[src/rtl/wb_regfile_pkg.sv]
// Shared types and constants for the writeback stage and register file.
package wb_regfile_pkg;

  typedef enum logic [2:0] {
    WB_ALU   = 3'd0,
    WB_MEM   = 3'd1,
    WB_LINK  = 3'd2,
    WB_IMM   = 3'd3,
    WB_PCIMM = 3'd4
  } wb_src_t;

  localparam logic [4:0]  REG_ZERO    = 5'd0;
  localparam int unsigned LINK_OFFSET = 4;

endpackage

[src/rtl/wb_regfile_mux.sv]
// Writeback source select: picks ALU, load, link, LUI or AUIPC value.
module wb_mux
  import wb_regfile_pkg::*;
#(
  parameter int unsigned DM_ADDRESS = 9,
  parameter int unsigned DATA_W     = 32
) (
  input  logic [2:0]            src_i,
  input  logic [DM_ADDRESS-1:0] pc_i,
  input  logic [DATA_W-1:0]     imm_i,
  input  logic [DATA_W-1:0]     alu_i,
  input  logic [DATA_W-1:0]     mem_i,
  output logic [DATA_W-1:0]     wb_data_o
);

  wb_src_t           src;
  logic [DATA_W-1:0] pc_ext;

  assign src    = wb_src_t'(src_i);
  // PC is zero-extended so link/AUIPC sums never pick up sign bits.
  assign pc_ext = DATA_W'(pc_i);

  always_comb begin
    wb_data_o = alu_i;
    case (src)
      WB_ALU:   wb_data_o = alu_i;
      WB_MEM:   wb_data_o = mem_i;
      WB_LINK:  wb_data_o = pc_ext + DATA_W'(LINK_OFFSET);
      WB_IMM:   wb_data_o = imm_i;
      WB_PCIMM: wb_data_o = pc_ext + imm_i;
      default:  wb_data_o = alu_i;
    endcase
  end

endmodule

[src/rtl/wb_regfile.sv]
// Writeback stage plus 32x32 register file with write-through read bypass,
// forwarding outputs, a registered commit trace and a commit counter.
module wb_regfile
  import wb_regfile_pkg::*;
#(
  parameter int unsigned DM_ADDRESS = 9,
  parameter int unsigned DATA_W     = 32,
  parameter int unsigned NUM_REGS   = 32
) (
  input  logic                  clk,
  input  logic                  rst,
  input  logic [DATA_W-1:0]     MemRdDataIn,
  input  logic [DATA_W-1:0]     MemALUresultIn,
  input  logic                  RegWrtEnIn,
  input  logic [2:0]            RegWrtSrcIn,
  input  logic [4:0]            RegDstIn,
  input  logic [DM_ADDRESS-1:0] PCin,
  input  logic [DATA_W-1:0]     immIn,
  input  logic [4:0]            RdAddrA,
  input  logic [4:0]            RdAddrB,
  output logic [DATA_W-1:0]     RdDataA,
  output logic [DATA_W-1:0]     RdDataB,
  output logic [DATA_W-1:0]     WBDataOut,
  output logic [4:0]            WBDstOut,
  output logic                  WBEnOut,
  output logic                  TraceValid,
  output logic [4:0]            TraceDst,
  output logic [DATA_W-1:0]     TraceData,
  output logic [31:0]           CommitCount
);

  logic [DATA_W-1:0] wb_data;
  logic              wen;

  logic [DATA_W-1:0] regs_q [NUM_REGS];

  logic              trace_valid_q, trace_valid_d;
  logic [4:0]        trace_dst_q,   trace_dst_d;
  logic [DATA_W-1:0] trace_data_q,  trace_data_d;
  logic [31:0]       commit_cnt_q,  commit_cnt_d;

  wb_mux #(
    .DM_ADDRESS (DM_ADDRESS),
    .DATA_W     (DATA_W)
  ) u_mux (
    .src_i     (RegWrtSrcIn),
    .pc_i      (PCin),
    .imm_i     (immIn),
    .alu_i     (MemALUresultIn),
    .mem_i     (MemRdDataIn),
    .wb_data_o (wb_data)
  );

  // Reset gates the enable so an in-flight writeback is dropped.
  assign wen = RegWrtEnIn && (RegDstIn != REG_ZERO) && !rst;

  assign WBDataOut = wb_data;
  assign WBDstOut  = RegDstIn;
  assign WBEnOut   = wen;

  always_comb begin
    RdDataA = '0;
    if (!rst && (RdAddrA != REG_ZERO)) begin
      if (wen && (RdAddrA == RegDstIn)) RdDataA = wb_data;
      else                              RdDataA = regs_q[RdAddrA];
    end
  end

  always_comb begin
    RdDataB = '0;
    if (!rst && (RdAddrB != REG_ZERO)) begin
      if (wen && (RdAddrB == RegDstIn)) RdDataB = wb_data;
      else                              RdDataB = regs_q[RdAddrB];
    end
  end

  always_ff @(posedge clk) begin
    if (rst) begin
      for (int unsigned i = 0; i < NUM_REGS; i++) regs_q[i] <= '0;
    end else if (wen) begin
      regs_q[RegDstIn] <= wb_data;
    end
  end

  always_comb begin
    trace_valid_d = wen;
    trace_dst_d   = trace_dst_q;
    trace_data_d  = trace_data_q;
    commit_cnt_d  = commit_cnt_q;
    if (wen) begin
      trace_dst_d  = RegDstIn;
      trace_data_d = wb_data;
      commit_cnt_d = commit_cnt_q + 32'd1;
    end
  end

  always_ff @(posedge clk) begin
    if (rst) begin
      trace_valid_q <= 1'b0;
      trace_dst_q   <= '0;
      trace_data_q  <= '0;
      commit_cnt_q  <= '0;
    end else begin
      trace_valid_q <= trace_valid_d;
      trace_dst_q   <= trace_dst_d;
      trace_data_q  <= trace_data_d;
      commit_cnt_q  <= commit_cnt_d;
    end
  end

  assign TraceValid  = trace_valid_q;
  assign TraceDst    = trace_dst_q;
  assign TraceData   = trace_data_q;
  assign CommitCount = commit_cnt_q;

endmodule

[config.mk]
export PLATFORM = asap7
export DESIGN_NAME = wb_regfile
export DESIGN_NICKNAME = d
export VERILOG_FILES = /design/src/rtl/wb_regfile_pkg.sv /design/src/rtl/wb_regfile_mux.sv /design/src/rtl/wb_regfile.sv
export SDC_FILE = /design/constraint.sdc
export NUM_CORES = 2
export LEC_CHECK = 0
export ABC_AREA = 0
export ABC_CLOCK_PERIOD_IN_PS = 555
export BUFFER_PORTS_ARGS = -buffer_cell BUFx3_ASAP7_75t_R
export CAP_MARGIN = 20
export CORE_UTILIZATION = 63
export CORNER = TC
export CTS_CLUSTER_SIZE = 16
export DETAILED_ROUTE_END_ITERATION = 7
export GPL_TIMING_DRIVEN = 1
export PLACE_DENSITY_LB_ADDON = 0.05
export SETUP_SLACK_MARGIN = 30.0
export SYNTH_ARGS = -nofsm -noshare
export SYNTH_HDL_FRONTEND = slang
export SYNTH_SLANG_ARGS = --single-unit
[constraint.sdc]
# times in ps, capacitances in fF
create_clock -name clk -period 555 [get_ports clk]
set_input_delay 27.75 -clock clk [delete_from_list [all_inputs] [get_ports clk]]
set_output_delay 27.75 -clock clk [all_outputs]
set_load 0.5 [all_outputs]
==> metrics.yaml <==
run_status:
  status: "finished, violations left"
  failed_checks: "max-slew violations"
place:
  globalplace.congestion: 0.609
  numPortBuffers: 297
  hpwl_mm: 18.0
final_layout:
  nets: 8099
  area_delta_synth_final_pct: 2.69
  drive_above_1_share: 0.274
  num_antenna_cells: 0
timing:
  setup_violations: 0
  worst_slew_pin_slew_ps: 320
  hold_slack_ps: 15.4
  period_minus_slack_ps: 527
  final-hold-violation-count: 0
  period_share: 0.950
  maxSlewHeadroom: -0.00156
  fmax_mhz: 1900
  tns_ps: 0
  clock-skew-final_ps: 5.30
  rsz0062_at_grt: "yes"
  slew_viol_final: 3
pwr:
  ir_worst_vdd_uv: 3150
  total_leakage_power_nw: 948
  total_power_mw: 5.06
  power.density_mw_per_mm2: 5200
worst_setup_path:
  required_ps: 527
  reg2reg_slack_ps: 103
  worstSetupEndpointType: "output pin"
  crit_chain: "BUFx12 -> BUFx10 -> OA211x2 -> OR3x1 -> AND3x1 -> OR3x1 -> OA211x2 -> AO21x1 -> BUFx3"
  cpPeakStageDelay_ps: 106
  start_kind: "input port"
  r2r_end: "CommitCount[31]"
  r2r-start: "CommitCount[7]"
  r2r_cells: 8
  criticalPathCategory: "input port to output pin"
  crit_fanout: 105
  cp.arrival_ps: 500
  slowest_stage: "OA211x2"
synth:
  synth_top_area_cell: "DFFHQNx1"
  synthArstFlopShare: 0
  synth.avg_cell_area_um2: 0.115
  synthFlopType: "DFFHQNx1"
  yosys_register_bits: 1062
  synth_cell_types: 42
  syn_nets: 8360
  netlist_area_um2: 947
  yosysWarnings: 1
  synth.area.top_cells: "DFFHQNx1 (33%), OA211x2 (12%), AO21x1 (8.6%)"
  synthDominantCellAreaShare: 0.327
  ys_seq_area_frac: 0.327
  syn_inst: 8233
clock_network:
  cts_sinks: 1062
  path_clk_slew_ps: 15
  clock_path_buffers: 3
  clock_latency_ps: 111
  cts-root-buf: "BUFx8"
  cts_tree: "done"
  h-tree-depth: 3
  cts-buffers-inserted: 76
routing:
  dr_total_vias: 80400
  routed_wl_mm: 29.2
  postRouteAntennaNets: 0
  drtIter0Drc: 2490
  dr.pass1.iters: 5
  wl_per_cell_um: 3.51
  remaining_drc_errors: 0
  viasPerCell: 9.64
grt:
  grt_overflow: 0
  grt_pass1_wl_mm: 41.3
  grt_pass1_vias: 67500
  grt_max_degree: 182
  gr-usage-all-layers: 0.202
flow_run:
  cap_violations: 0
floorplan:
  start_util: 0.633
  die_y_um: 40.8
  rows: 143
  die_x_um: 40.8
  die-area_mm2: 0.00166
  core-area_mm2: 0.00149
  io_pins: 298
min_path:
  hold_end: "TraceData[18]"
  hold_start: "immIn[18]"
  min_path_type: "input port to register"
  holdPathStages: 6
## sequential cells by signal, summed over array words and instances, names as in the netlist
register and cells:
TraceData 32, regs_q 992, TraceValid 1, CommitCount 32, TraceDst 5
## cell type report
| class | instances | area, um^2 |
|---|---|---|
| timing repair buffer | 556 | 54.7 |
| clock inverter | 5 | 1.37 |
| multi-input combinational | 5491 | 537 |
| clock buffer | 80 | 24.1 |
| sequential | 1062 | 310 |
| inverter | 785 | 34.6 |
| fill | 8275 | 523 |
| tap | 358 | 10.4 |
## timing repair
item                                   CTS  global route
endpoints found under the hold margin   70             0
setup endpoints to repair                0             2
hold buffers                            29             0
setup buffers                            0             0
gates resized for setup                  0             1
## through the flow
stage | std cells | worst slack, ps | utilization | cell area, um^2
2_1_floorplan | 8233 | 128 | - | 947
3_3_place_gp | 8221 | 71.2 | 0.631 | 944
3_5_place_dp | 8221 | 69.5 | 0.631 | 944
4_1_cts | 8335 | 68.8 | 0.650 | 971
5_1_grt | 8337 | 28.0 | 0.650 | 972
6_report | 8337 | 27.6 | 0.650 | 972
## cell usage after synthesis (2+ instances only)
cell type / number
AND2x2: 99
AND3x1: 876
AND4x1: 16
AND5x1: 13
AO21x1: 935
AO221x1: 62
AO222x2: 13
AO22x1: 6
AO32x1: 24
AO33x2: 14
AOI21x1: 11
BUFx2: 884
BUFx3: 9
DFFHQNx1: 1062
INVx1: 785
MAJx2: 6
NAND2x1: 935
NOR2x1: 105
NOR3x1: 3
OA211x2: 966
OA21x2: 355
OA22x2: 2
OAI21x1: 356
OAI22x1: 2
OR2x2: 26
OR3x1: 585
OR4x1: 17
OR5x1: 5
XNOR2x2: 29
XOR2x2: 20
## per-layer routing
layer  routed length (um)  global-route usage  part of all wire
M3                  14200               0.417              0.49
M5                   1270              0.0556             0.043
M2                   8720               0.461              0.30
M7                      0                   0                 0
M6                     17                   0           0.00058
M4                   5050              0.0501              0.17
## worst max path at each step
stage / from / endpoint / cells past startpoint
finish: RdAddrB[0] / RdDataB[16] / 9
global route: RdAddrB[0] / RdDataB[16] / 9
CTS: RdAddrB[1] / RdDataB[14] / 11
detailed placement: RdAddrB[1] / RdDataB[14] / 11
global placement: RdAddrB[1] / RdDataB[14] / 11
floorplan: CommitCount[7] / CommitCount[31] / 8
## cell families after synthesis
kind of cell	Yosys count	share of synthesized area
AOI/OAI and AO/OA	2750	0.308
xor gates and xnor gates	50	0.00849
adders and majority gates	7	0.00105
buffers and inverters	1680	0.105
DFF	1062	0.327
and+or+nand+nor	2684	0.250
## power by group
part	internal [mW]	total, mW	switching [mW]
logic	0.397	0.946	0.548
registers	2.32	2.34	0.0189
clock network	0.929	1.78	0.846
total	3.64	5.06	1.41
## layout by cell type (no fill, tap or decap), types with 17 or more instances in the layout
cell type  count
BUFx2         29
AO32x1        24
AO21x1       935
OAI21x1      356
OR2x2         26
AO221x1       62
BUFx3        447
XNOR2x2       29
NAND2x1      935
DFFHQNx1    1062
AND2x2        99
NOR2x1       105
OR3x1        585
OA21x2       355
INVx1        776
XOR2x2        20
AND3x1       876
OA211x2      966
BUFx16f       70
OR4x1         17
BUFx6f        55
## worst max-delay path: cells and delay by family
| family | cells | cell delay (ps) |
|---|---|---|
| AOI/OAI and AO/OA | 3 | 170 |
| and+or+nand+nor | 3 | 82 |
| buffers and inverters | 3 | 101 |
No activity file was read; power rests on OpenSTA's default activity.
